**src/rtl/mvu_pe_acc.sv**
```systemverilog
// -----------------------------------------------------------------------------
// mvu_pe_acc
//   Accumulation back end of an MVU processing element. Each beat carries SIMD
//   signed lane products. The lanes are reduced into one registered sum
//   (stage 1). That sum is then accumulated across SF synapse folds (stage 2).
//   One TA-bit result per output neuron leaves on a valid/ready stream.
//   out_v/out_rdy is the only backpressure point. A stalled output freezes
//   the whole pipeline through a single global enable.
//
// Ports
//   clk      in   clock
//   rst_n    in   asynchronous active-low reset
//   in_v     in   product vector valid
//   in_rdy   out  beat can be accepted (combinational from out_v/out_rdy)
//   in_prod  in   packed lane products, lane i = in_prod[i*TO +: TO]
//   out_v    out  result valid
//   out_rdy  in   downstream accepts result
//   out_d    out  accumulated result, wraps modulo 2^TA
// -----------------------------------------------------------------------------
module mvu_pe_acc #(
  parameter int SIMD = 2,
  parameter int TO   = 16,
  parameter int TA   = 32,
  parameter int SF   = 4
) (
  input  logic               clk,
  input  logic               rst_n,
  input  logic               in_v,
  output logic               in_rdy,
  input  logic [SIMD*TO-1:0] in_prod,
  output logic               out_v,
  input  logic               out_rdy,
  output logic [TA-1:0]      out_d
);

  localparam int CW = (SF > 1) ? $clog2(SF) : 1;
  localparam logic [CW-1:0] CNT_LAST = CW'(SF - 1);

  logic          en;
  logic          s1_v;
  logic [TA-1:0] s1_sum;
  logic [TA-1:0] lane_sum;
  logic [TA-1:0] acc;
  logic [TA-1:0] base;
  logic [TA-1:0] fold_sum;
  logic [CW-1:0] cnt;
  logic          fold_last;

  // The pipeline only stalls while a finished result waits on downstream.
  assign en     = !(out_v && !out_rdy);
  assign in_rdy = en;

  // Lane reduction. Each lane is sign-extended to TA bits before the add,
  // so negative products wrap correctly in the accumulator width.
  // NOTE: give every always_comb variable a default before any conditional
  // or loop update. Otherwise a missed path infers a latch.
  always_comb begin
    lane_sum = '0;
    for (int i = 0; i < SIMD; i++) begin
      lane_sum = lane_sum + TA'($signed(in_prod[i*TO +: TO]));
    end
  end

  // Fold 0 starts from zero instead of clearing acc on a separate edge.
  // The final fold therefore never needs to write acc back.
  assign base      = (cnt == '0) ? '0 : acc;
  assign fold_sum  = base + s1_sum;
  assign fold_last = (cnt == CNT_LAST);

  // Stage 1: registered lane sum. Bubbles clear s1_v and leave stage 2 alone.
  // NOTE: state registers use non-blocking assignments. All flops then sample
  // pre-edge values, whatever order the blocks evaluate in.
  always_ff @(posedge clk or negedge rst_n) begin
    if (!rst_n) begin
      s1_v   <= 1'b0;
      s1_sum <= '0;
    end else if (en) begin
      s1_v   <= in_v;
      s1_sum <= lane_sum;
    end
  end

  // Stage 2: fold accumulation and output register.
  // A result may transfer on the same edge a new one loads. The load wins,
  // so out_v is dropped only when nothing new is written.
  always_ff @(posedge clk or negedge rst_n) begin
    if (!rst_n) begin
      acc   <= '0;
      cnt   <= '0;
      out_v <= 1'b0;
      out_d <= '0;
    end else if (en) begin
      if (s1_v && fold_last) begin
        out_d <= fold_sum;
        out_v <= 1'b1;
        cnt   <= '0;
      end else begin
        if (s1_v) begin
          acc <= fold_sum;
          cnt <= cnt + CW'(1);
        end
        if (out_v && out_rdy) begin
          out_v <= 1'b0;
        end
      end
    end
  end

endmodule
```
**config.mk**
```make
export PLATFORM = ihp-sg13g2
export DESIGN_NAME = mvu_pe_acc
export DESIGN_NICKNAME = d
export VERILOG_FILES = /design/src/rtl/mvu_pe_acc.sv
export SDC_FILE = /design/constraint.sdc
export NUM_CORES = 1
export LEC_CHECK = 0
export ABC_AREA = 0
export BUFFER_PORTS_ARGS = -buffer_cell sg13g2_buf_4
export CAP_MARGIN = 20
export CORE_MARGIN = 20
export CORE_UTILIZATION = 30
export DETAILED_ROUTE_END_ITERATION = 10
export HOLD_SLACK_MARGIN = 0.1
export PLACE_DENSITY_LB_ADDON = 0.1
export SYNTH_ARGS = -nofsm -noshare
export SYNTH_HDL_FRONTEND = slang
export SYNTH_SLANG_ARGS = --single-unit
```
**constraint.sdc**
```tcl
create_clock -name clk -period 4.3 [get_ports clk]
set_input_delay 0.645 -clock clk [delete_from_list [all_inputs] [get_ports clk]]
set_output_delay 0.645 -clock clk [all_outputs]
set_load 0.05 [all_outputs]
```
## Yosys cells after proc, flatten, opt, wreduce, memory -nomap -nowiden

Cells that the tools add are included.

- Register bits after elaboration: 100
- Latch bits: 0
- Bits in writable memories: 0
- Bits in read-only memories: 0
- Bits of input ports: 36
- Output and inout port bits: 34
- Word-level logic and storage cells: 29
- Memories kept: 0

- Add/sub/neg operators: 3
- Multipliers: 0
- Div/mod/pow operators: 0
- $lt $le $gt $ge: 0
- Eq/ne operators: 1
- Shift-type cells: 0
- Muxes and demuxes: 5
- Bitwise operators: 2
- Reductions and logical operators: 12

Operators by type and width:

| cell | count |
|---|---|
| 32-bit adder | 1 |
| 32-bit two-way mux | 1 |
| 16-bit by 16-bit adder with 17-bit output | 1 |
| 2-bit AND reduction | 3 |
| 2-bit two-way mux | 2 |
| 2-bit nonzero test | 2 |
| 1-bit logical AND | 3 |
| 3-bit AND reduction | 1 |
| 2-bit by 1-bit adder with 2-bit output (second input constant) | 1 |
| 2-bit == test (second input constant) | 1 |
| 1-bit logical NOT | 2 |
| 2-bit logical NOT | 1 |
| 1-bit two-way mux | 2 |
| 1-bit inverter | 2 |

## Longest topological paths before layout

Gate-level depths: netlist of the first run.

- Depth after elaboration: 4
- Depth in mapped cells: 16
- Mapped depth without buffers: 11

## Least setup slack after synthesis of the first run

OpenSTA, ideal clock, no wires.

- Kind: in2reg
- Start point: input in_prod[20]
- End point: register s1_sum[30]
- Setup time: 0.127 ns
- Arrival time: 2.135 ns
- Required time: 4.173 ns
- Slack: 2.038 ns
- Stages: 12
- Buffers on the path: 1
- Cell sequence: buf_2 -> nor3_1 -> o21ai_1 -> a21oi_1 -> a221oi_1 -> nor4_1 -> a22oi_1 -> or3_1 -> a221oi_1 -> a21oi_1 -> a21o_1 -> a22oi_1

- Longest elaborated chain between the ends: 1

RTL lines:

| what | RTL line | RTL |
|---|---|---|
| start: declaration | 30 | `input logic [SIMD*TO-1:0] in_prod,` |
| 16-bit by 16-bit adder with 17-bit output | 60 | `lane_sum = lane_sum + TA'($signed(in_prod[i*TO +: TO]));` |
| end signal: assignment | 79 | `s1_sum <= lane_sum;` |
| end: declaration | 41 | `logic [TA-1:0] s1_sum;` |

Every way passes these cells.
A chain may end at the register's enable or synchronous reset.

## Final worst setup path of the first run

- Start point: register cnt[0]
- End point: register out_d[29]

- Longest elaborated chain between the ends: 3
- Elaborated cells between the ends (all ways): 6
- Classes of those cells: add/sub: 1; eq/ne: 1; mux: 1; reduce/logical: 3

RTL lines:

| what | RTL line | RTL |
|---|---|---|
| start: declaration | 46 | `logic [CW-1:0] cnt;` |
| start signal: assignment | 100 | `cnt <= cnt + CW'(1);` |
| 2-bit logical NOT or 2-bit == test (tied branches) | 66, 68 |  |
| 32-bit two-way mux or 1-bit logical AND (tied branches) | 66, 93 |  |
| 32-bit adder or 2-bit AND reduction (tied branches) | -- |  |
| end signal: assignment | 94 | `out_d <= fold_sum;` |
| end: declaration | 33 | `output logic [TA-1:0] out_d` |

Several ways; a longest one is shown, not always the timed one.

==> results of run 1 <==
stage by stage:
stage / util / total power, W / setup WS (ns) / hold slack [ns]
finish: 0.3535 / 0.005134 / 1.799 / 0.2809
floorplan: - / 0.003662 / 2.038 / 0.2782
global placement: 0.3324 / 0.004324 / 1.639 / 0.2755
detailed placement: 0.3324 / 0.004318 / 1.632 / 0.2783
global route: 0.3535 / 0.005542 / 1.523 / 0.2922
CTS: 0.3535 / 0.005186 / 1.801 / 0.2865
worst max-delay path: stages (launching register included):
cell	delay [ns]
dfrbpq_1	0.22
or2_1	0.12
buf_1	0.17
and2_1	0.18
xnor2_1	0.09
a21oi_2	0.11
nor2b_2	0.16
a221oi_1	0.15
nor2b_1	0.33
o21ai_1	0.28
o21ai_1	0.29
xnor2_1	0.16
o21ai_1	0.10
per-layer routing:
metal | part of all wire | vias to the layer above | wire length, um
Metal5 | 0 | - | 0
Metal4 | 0.011 | 0 | 292
Metal3 | 0.50 | 57 | 12580
Metal2 | 0.49 | 2827 | 12530
Metal1 | - | 3277 | -
sequential cells by signal, indices dropped and copies added (netlist names):
name,cells
out_v,1
acc,32
s1_v,1
out_d,32
s1_sum,17
cnt,2
final timing paths:
check / start / to / slack (ns)
max in group asynchronous: rst_n / cnt[1]$_DFFE_PN0P_ / 3.01
setup reg to reg: cnt[0]$_DFFE_PN0P_ / out_d[29]$_DFFE_PN0P_ / 1.80
hold reg to reg: out_d[24]$_DFFE_PN0P_ / out_d[24]$_DFFE_PN0P_ / 0.28
min in group asynchronous: rst_n / s1_sum[3]$_DFFE_PN0N_ / 0.56
setup / recovery: cnt[0]$_DFFE_PN0P_ / out_d[29]$_DFFE_PN0P_ / 1.80
hold / removal: out_d[24]$_DFFE_PN0P_ / out_d[24]$_DFFE_PN0P_ / 0.28
power breakdown:
part           internal, W  total (W)  switching, W
logic             0.000958    0.00249       0.00153
registers          0.00157    0.00180      0.000228
clock network     0.000565   0.000845      0.000279
synthesized netlist by cell type (all sizes together):
library cell    n  area (um2)
xnor2          60       870.9
a21o           12       152.4
and4            2       29.03
a221oi         17       246.8
xor2           19       275.8
a22oi          24       260.4
nor2b          12       116.1
nand3          22       199.6
o21ai         128        1161
a21oi          69       636.9
nand3b          4       50.80
or4             7       101.6
dfrbpq         85        4164
nor2           90       656.8
nand2         112       812.9
and3            6       76.20
inv            31       170.6
mux2           15       272.2
nor4            7       76.20
buf            85       704.0
nor3           18       170.6
nand2b         11       99.79
and2           19       172.4
or3            11       139.7
nand4           9       97.98
or2            17       154.2
final cells by class:
type | instances | area, um2
clock buffers | 17 | 749.3
clock inverters | 11 | 59.88
fillers | 2566 | 24770
inverters | 31 | 170.6
multi-input cells | 691 | 6831
flip-flops and latches | 85 | 4164
repair buffers | 147 | 1568
logic make-up (layout without fill, tap and decap cells):
group                     Yosys count  after routing  share of synthesized area
AOI/OAI and AO/OA                 250            250                     0.2071
xor gates and xnor gates           79             79                    0.09661
buffers and inverters             116            206                    0.07368
DFF                                85             85                     0.3508
muxes                              15             15                    0.02293
and+or+nand+nor                   347            347                     0.2489
layout by cell type (no fill, tap or decap), types with 11 or more instances in the layout:
| master | n |
|---|---|
| o21ai_1 | 128 |
| nand2_1 | 112 |
| nor2_1 | 89 |
| dfrbpq_1 | 85 |
| buf_1 | 78 |
| buf_4 | 69 |
| a21oi_1 | 67 |
| xnor2_1 | 60 |
| inv_1 | 41 |
| a22oi_1 | 24 |
| nand3_1 | 22 |
| and2_1 | 19 |
| xor2_1 | 19 |
| or2_1 | 17 |
| a221oi_1 | 17 |
| nor3_1 | 17 |
| buf_16 | 16 |
| mux2_1 | 15 |
| a21o_1 | 12 |
| or3_1 | 11 |
| nand2b_1 | 11 |
==> results.cfg, run 1 <==
[status]
outcome = finished with violations
failed_checks = fanout limit

[routing]
wirelength_um = 25410
drc = 0
vias_per_cell = 6.274
ant_nets = 0
wl_per_cell_um = 25.87
vias = 6161
drtIter0Drc = 191
first_pass_iters = 4

[timing]
rsz0062_at_grt = no
finalCritPeriodShare = 0.5816
period_needed_ns = 2.501
fmax_mhz = 399.8
clock_skew_ns = 0.003847
slew-limit-headroom = 0.8493
worstMarginPinSlew_ns = 0.3779
setup_tns_ns = 0
setup_violations = 0
hold_viol = 0
maxSlewViolCount = 0
drv_fanout = 1

[cts]
clk_pin_slew_ns = 0.03
clockBufferDepth = 2
hold_buffers = 0
post_cts_resize_count = 0
cts_buffers = 17
cts_sinks = 85
insertion_delay_ns = 0.30
cts_tree = done
h-tree-depth = 4
cts_setup_buffers = 0
cts-root-buf = buf_8

[layout]
drive_gt1_frac = 0.09470
nets = 1009
areaGrowthSynthToFinish_pct = 14.09
stdcell_area_um2 = 13540
fin_cells = 982
antenna_cells = 0

[floorplanning]
num_rows = 51
nWellTaps = 0
die_x_um = 238.9
pin_count = 70
start_util = 0.3098
dieHeight_um = 238.9
die_area_um2 = 57080
core_um2 = 38310

[synth]
ys_types = 34
syn_nets = 928
syn_area_um2 = 11870
ys_seq_elements = 85
synth_area_per_cell_um2 = 13.31
seq_area_frac_synth = 0.3508
synth_warnings = 1
synthCells = 892

[grt]
grt_pass1_vias = 6407
grt_max_degree = 17
grt_util_metal4 = 0
antenna_found_initial = 0
use_metal2 = 0.1355
top_usage_layer = Metal2
gr-total-overflow = 0
track_usage = 0.06004
grt_pass1_wl_um = 40660
metal3_usage = 0.1073

[worst_setup_path]
worst-r2r-cell-count = 12
required_ns = 4.47
crit_type = reg -> reg
startpoint_type = flop
cp-end-kind = flop
arrival_ns = 2.67
critPathMaxFanout = 8

[placement]
dpl_cell_area_um2 = 12730
dp_hpwl_um = 19990
dp_cells = 954
gp_congestion = 0.5089
portBuffers = 69

[power_and_ir_drop]
power_density_nw_per_um2 = 379.1
p_leak_nw = 1609
ir_drop_v = 0.01215

[worst_hold_path]
hold_path_class = reg -> reg
hold-path-cell-count = 2

[job]
drv_cap = 0
Note: power is estimated with default switching activity, not from simulation.
==> run 2, diff against run 1 <==
==> constraint.sdc (replaced) <==
create_clock -name clk -period 2.3 [get_ports clk]
set_input_delay 0.345 -clock clk [delete_from_list [all_inputs] [get_ports clk]]
set_output_delay 0.345 -clock clk [all_outputs]
set_load 0.05 [all_outputs]
==> run 2 against run 1 <==
Net effect: the flow still finishes with violations (fanout limit); critical path depth is the same; power grew 89%; wire length grew 2.5%; critical endpoint is now acc[26]$_DFFE_PN0P_; largest power group unchanged; highest routed layer is now Metal5.
==> results.cfg, run 2 (same netlist as run 1, synthesis figures left out) <==
[routing]
drtIter0Drc = 285
first_pass_iters = 4
wirelength_um = 26050
wl_metal3_um = 12640
ant_nets = 0
vias = 6296
wl_per_cell_um = 25.87
drc = 0
vias_per_cell = 6.252
wl_metal4_um = 417
wl_metal2_um = 12990

[power_and_ir_drop]
p_comb_frac = 0.491
p_seq_frac = 0.347
p_int_w = 0.005872
p_leak_nw = 1598
p_total_w = 0.009724
swShare = 0.3959
power_density_nw_per_um2 = 706.1
ir_drop_v = 0.009941
p_switching_w = 0.003850
pwr-share-clk = 0.162

[floorplanning]
core_um2 = 38310
nWellTaps = 0
dieHeight_um = 238.9
die_area_um2 = 57080
start_util = 0.3098
num_rows = 51
die_x_um = 238.9
pin_count = 70

[timing]
slew-limit-headroom = 0.8166
maxSlewViolCount = 0
worstMarginPinSlew_ns = 0.4599
fmax_mhz = 483.6
drv_fanout = 1
rsz0062_at_grt = no
finalCritPeriodShare = 0.8991
period_needed_ns = 2.068
clock_skew_ns = 0.003283
setup_violations = 0
setup_tns_ns = 0
hold_viol = 0

[layout]
areaGrowthSynthToFinish_pct = 16.02
stdcell_area_um2 = 13770
drive_gt1_frac = 0.1043
fin_cells = 1007
final_common_cell = o21ai_1
top_regs = acc (32), out_d (32), s1_sum (17)
layout_common_cells = 128 x o21ai_1, 112 x nand2_1, 92 x buf_1
nFillCells = 2548
antenna_cells = 0
fin_util = 0.3595
nets = 1034

[status]
outcome = finished with violations
failed_checks = fanout limit

[grt]
gr-total-overflow = 0
grt_max_degree = 17
grt_pass1_wl_um = 41010
antenna_found_initial = 0
track_usage = 0.06104
grt_pass1_vias = 6336

[worst_setup_path]
worstReg2RegStart = cnt[0]$_DFFE_PN0P_
arrival_ns = 2.25
r2r_end = acc[26]$_DFFE_PN0P_
critPathMaxFanout = 8
worst-r2r-cell-count = 12
crit_type = reg -> reg
startpoint_type = flop
crit_start = cnt[0]$_DFFE_PN0P_
cp-end-kind = flop
r2r_slack_ns = 0.23
crit_end = acc[26]$_DFFE_PN0P_
required_ns = 2.48

[placement]
dp_hpwl_um = 20830
gp_congestion = 0.5131
dp_cells = 979
portBuffers = 69
dpl_cell_area_um2 = 12960

[cts]
clk_pin_slew_ns = 0.03
cts_setup_buffers = 0
cts_sinks = 85
cts_tree = done
insertion_delay_ns = 0.30
hold_buffers = 0
h-tree-depth = 4
cts-root-buf = buf_8
clockBufferDepth = 2
cts_buffers = 17

[worst_hold_path]
hold_path_class = in -> reg

[job]
drv_cap = 0
==> run 2: worst min path at each step <==
stage	cells after the start	from	end	slack, ns
after floorplan	1	cnt[1]$_DFFE_PN0P_	cnt[1]$_DFFE_PN0P_	0.28
after global placement	2	out_d[25]$_DFFE_PN0P_	out_d[25]$_DFFE_PN0P_	0.28
after detailed placement	2	out_d[14]$_DFFE_PN0P_	out_d[14]$_DFFE_PN0P_	0.28
after CTS	3	in_v	s1_v$_DFFE_PN0N_	0.18
after global routing	3	in_v	s1_v$_DFFE_PN0N_	0.20
final	3	in_v	s1_v$_DFFE_PN0N_	0.20
==> run 2: layout make-up <==
class / count / area, um2 / share of cell area
Multi-Input combinational cell: 691 / 6833 / 0.4962
Inverter: 31 / 170.6 / 0.01238
Clock inverter: 11 / 59.88 / 0.004348
Clock buffer: 17 / 749.3 / 0.05441
Timing Repair Buffer: 172 / 1794 / 0.1303
Sequential cell: 85 / 4164 / 0.3024
==> run 2: metal layers <==
layer / GRT usage / vias up / part of all wire
Metal5: 0 / - / 0.000077
Metal2: 0.1401 / 2884 / 0.50
Metal4: 0 / 2 / 0.016
Metal1: - / 3325 / -
Metal3: 0.1072 / 85 / 0.49
==> run 2: critical path: stages, from the launching register on <==
cell      delay [ns]
dfrbpq_1        0.21
nor2_1          0.14
buf_2           0.18
o21ai_1         0.09
o21ai_1         0.10
nand2b_1        0.13
a21oi_1         0.07
or3_1           0.22
nor3_2          0.16
nor2b_2         0.19
mux2_1          0.18
a221oi_1        0.19
o21ai_1         0.08
==> run 2: power by group through the flow <==
stage / clock network, W / registers (W) / logic [W]
finish: 0.00158 / 0.00337 / 0.00478
detailed placement: 0 / 0.00339 / 0.00482
floorplan: 0 / 0.00352 / 0.00333
global route: 0.00168 / 0.00345 / 0.00534
CTS: 0.00162 / 0.00338 / 0.00483
global placement: 0 / 0.00340 / 0.00484
==> run 2: stage by stage <==
step	hold WS [ns]	worst slack [ns]
floorplan	0.2782	0.3053
global placement	0.2758	0.1166
detailed placement	0.2781	0.1077
CTS	0.1797	0.1927
global route	0.1993	0.007080
finish	0.2013	0.2322
==> run 2: what timing repair did <==
| action | in CTS | in global routing |
|---|---|---|
| gates resized for setup | 0 | 1 |
| hold endpoints to repair | 0 | 0 |
| endpoints found under the setup margin | 0 | 2 |
==> run 3, diff against run 2 <==
--- a/config.mk
+++ b/config.mk
@@ -7,7 +7,8 @@
 export LEC_CHECK = 0
 export ABC_AREA = 0
 export BUFFER_PORTS_ARGS = -buffer_cell sg13g2_buf_4
-export CAP_MARGIN = 20
+export CELL_PAD_IN_SITES_DETAIL_PLACEMENT = 1
+export CELL_PAD_IN_SITES_GLOBAL_PLACEMENT = 2
 export CORE_MARGIN = 20
 export CORE_UTILIZATION = 30
 export DETAILED_ROUTE_END_ITERATION = 10
==> run 3 against run 2 <==
Net effect: critical endpoint unchanged; the flow still finishes with violations (fanout limit); cell count rose by 0.50%; first-iteration DRC count increased by 2.1%; cell area up 0.30%.
==> results.cfg, run 3 (same netlist as run 1, synthesis figures left out) <==
[power_and_ir_drop]
p_total_w = 0.009909
power_density_nw_per_um2 = 717.4
p_leak_nw = 1515
ir_drop_v = 0.008890

[worst_setup_path]
cp-end-kind = flop
r2r_end = acc[26]$_DFFE_PN0P_
required_ns = 2.48
startpoint_type = flop
worst-r2r-cell-count = 12
crit_type = reg -> reg
worstReg2RegStart = acc[13]$_DFFE_PN0P_
r2r_slack_ns = 0.17
critPathMaxFanout = 6
arrival_ns = 2.31

[cts]
cts_buffers = 17
clk_pin_slew_ns = 0.03
insertion_delay_ns = 0.30
cts_sinks = 85
cts-root-buf = buf_8
cts_tree = done
h-tree-depth = 4
clockBufferDepth = 2

[floorplanning]
pin_count = 70
die_area_um2 = 57080
die_x_um = 238.9
nWellTaps = 0
num_rows = 51
core_um2 = 38310
start_util = 0.3098
dieHeight_um = 238.9

[routing]
vias = 6507
wl_per_cell_um = 28.86
wirelength_um = 29210
vias_per_cell = 6.430
drtIter0Drc = 291
ant_nets = 0
first_pass_iters = 4
drc = 0

[grt]
grt_pass1_vias = 6823
gr-total-overflow = 0
grt_max_degree = 17
track_usage = 0.06811
grt_pass1_wl_um = 45860
antenna_found_initial = 0

[placement]
dp_hpwl_um = 23370
dpl_cell_area_um2 = 12940
gp_congestion = 0.5171
dp_slack_ns = 0.03921
dp_cells = 979
portBuffers = 69

[timing]
hold_viol = 0
finalCritPeriodShare = 0.9251
fin_ws_ns = 0.1723
worstMarginPinSlew_ns = 0.4584
setup_violations = 0
maxSlewViolCount = 0
clock_skew_ns = 0.004243
fmax_mhz = 470.0
drv_fanout = 1
slew-limit-headroom = 0.8172
period_needed_ns = 2.128
setup_tns_ns = 0
rsz0062_at_grt = no

[layout]
areaGrowthSynthToFinish_pct = 16.37
layout_common_cells = 128 x o21ai_1, 112 x nand2_1, 94 x buf_1
antenna_cells = 0
top_regs = acc (32), out_d (32), s1_sum (17)
nFillCells = 2813
nets = 1039
fin_cells = 1012
final_common_cell = o21ai_1
drive_gt1_frac = 0.1097
stdcell_area_um2 = 13810

[worst_hold_path]
hold_path_class = in -> reg
hold_path_end = s1_v$_DFFE_PN0N_
hold-path-cell-count = 3
min_from = in_v

[job]
drv_cap = 0

[status]
failed_checks = fanout limit
outcome = finished with violations
==> run 3: timing repair <==
action | CTS | global route
endpoints found under the setup margin | 0 | 12
hold buffers | 0 | 0
setup buffers | 0 | 5
resized for setup | 0 | 6
==> run 3: area by class of cell <==
| cell class | count | area [um2] | share of cell area |
|---|---|---|---|
| clock buffer | 17 | 749.3 | 0.05425 |
| clock inverter | 11 | 59.88 | 0.004335 |
| multi-input combinational | 691 | 6853 | 0.4961 |
| timing repair buffer | 177 | 1816 | 0.1315 |
| sequential | 85 | 4164 | 0.3015 |
| inverter | 31 | 170.6 | 0.01235 |
==> run 3: routing by layer <==
metal | track usage | routed length, um
Metal5 | 0 | 7
Metal4 | 0.0006044 | 495
Metal3 | 0.1098 | 13010
Metal2 | 0.1683 | 15700
==> run 3: how the worst max path moves through the flow <==
stage / start / end / slack (ns) / depth (start not counted)
after floorplan: cnt[0]$_DFFE_PN0P_ / acc[26]$_DFFE_PN0P_ / 0.31 / 15
after global placement: in_prod[17] / s1_sum[15]$_DFFE_PN0N_ / 0.09 / 13
after detailed placement: in_prod[17] / s1_sum[15]$_DFFE_PN0N_ / 0.04 / 13
after CTS: acc[1]$_DFFE_PN0P_ / acc[31]$_DFFE_PN0P_ / 0.12 / 12
after global routing: s1_sum[14]$_DFFE_PN0N_ / out_d[27]$_DFFE_PN0P_ / 0.005 / 12
final: acc[13]$_DFFE_PN0P_ / acc[26]$_DFFE_PN0P_ / 0.17 / 12
==> run 3: critical path: stages (launching register included) <==
cell and delay, ns:
dfrbpq_1 0.25, buf_2 0.15, xor2_1 0.12, a22oi_1 0.08
o21ai_1 0.17, nand2b_1 0.13, a21oi_1 0.07, or3_1 0.20
nor3_2 0.17, nor2b_2 0.20, mux2_1 0.19, a221oi_1 0.19
o21ai_1 0.09
==> run 3: stage by stage <==
stage / util / hold slack [ns]
floorplan: - / 0.2782
global placement: 0.3378 / 0.2758
detailed placement: 0.3378 / 0.2800
CTS: 0.3589 / 0.1787
global route: 0.3606 / 0.1860
finish: 0.3606 / 0.2051
==> run 3: power breakdown <==
part | switching [W] | total (W) | internal, W
Clock | 0.000528 | 0.00159 | 0.00106
Combinational | 0.00303 | 0.00493 | 0.00190
Sequential | 0.000451 | 0.00339 | 0.00294
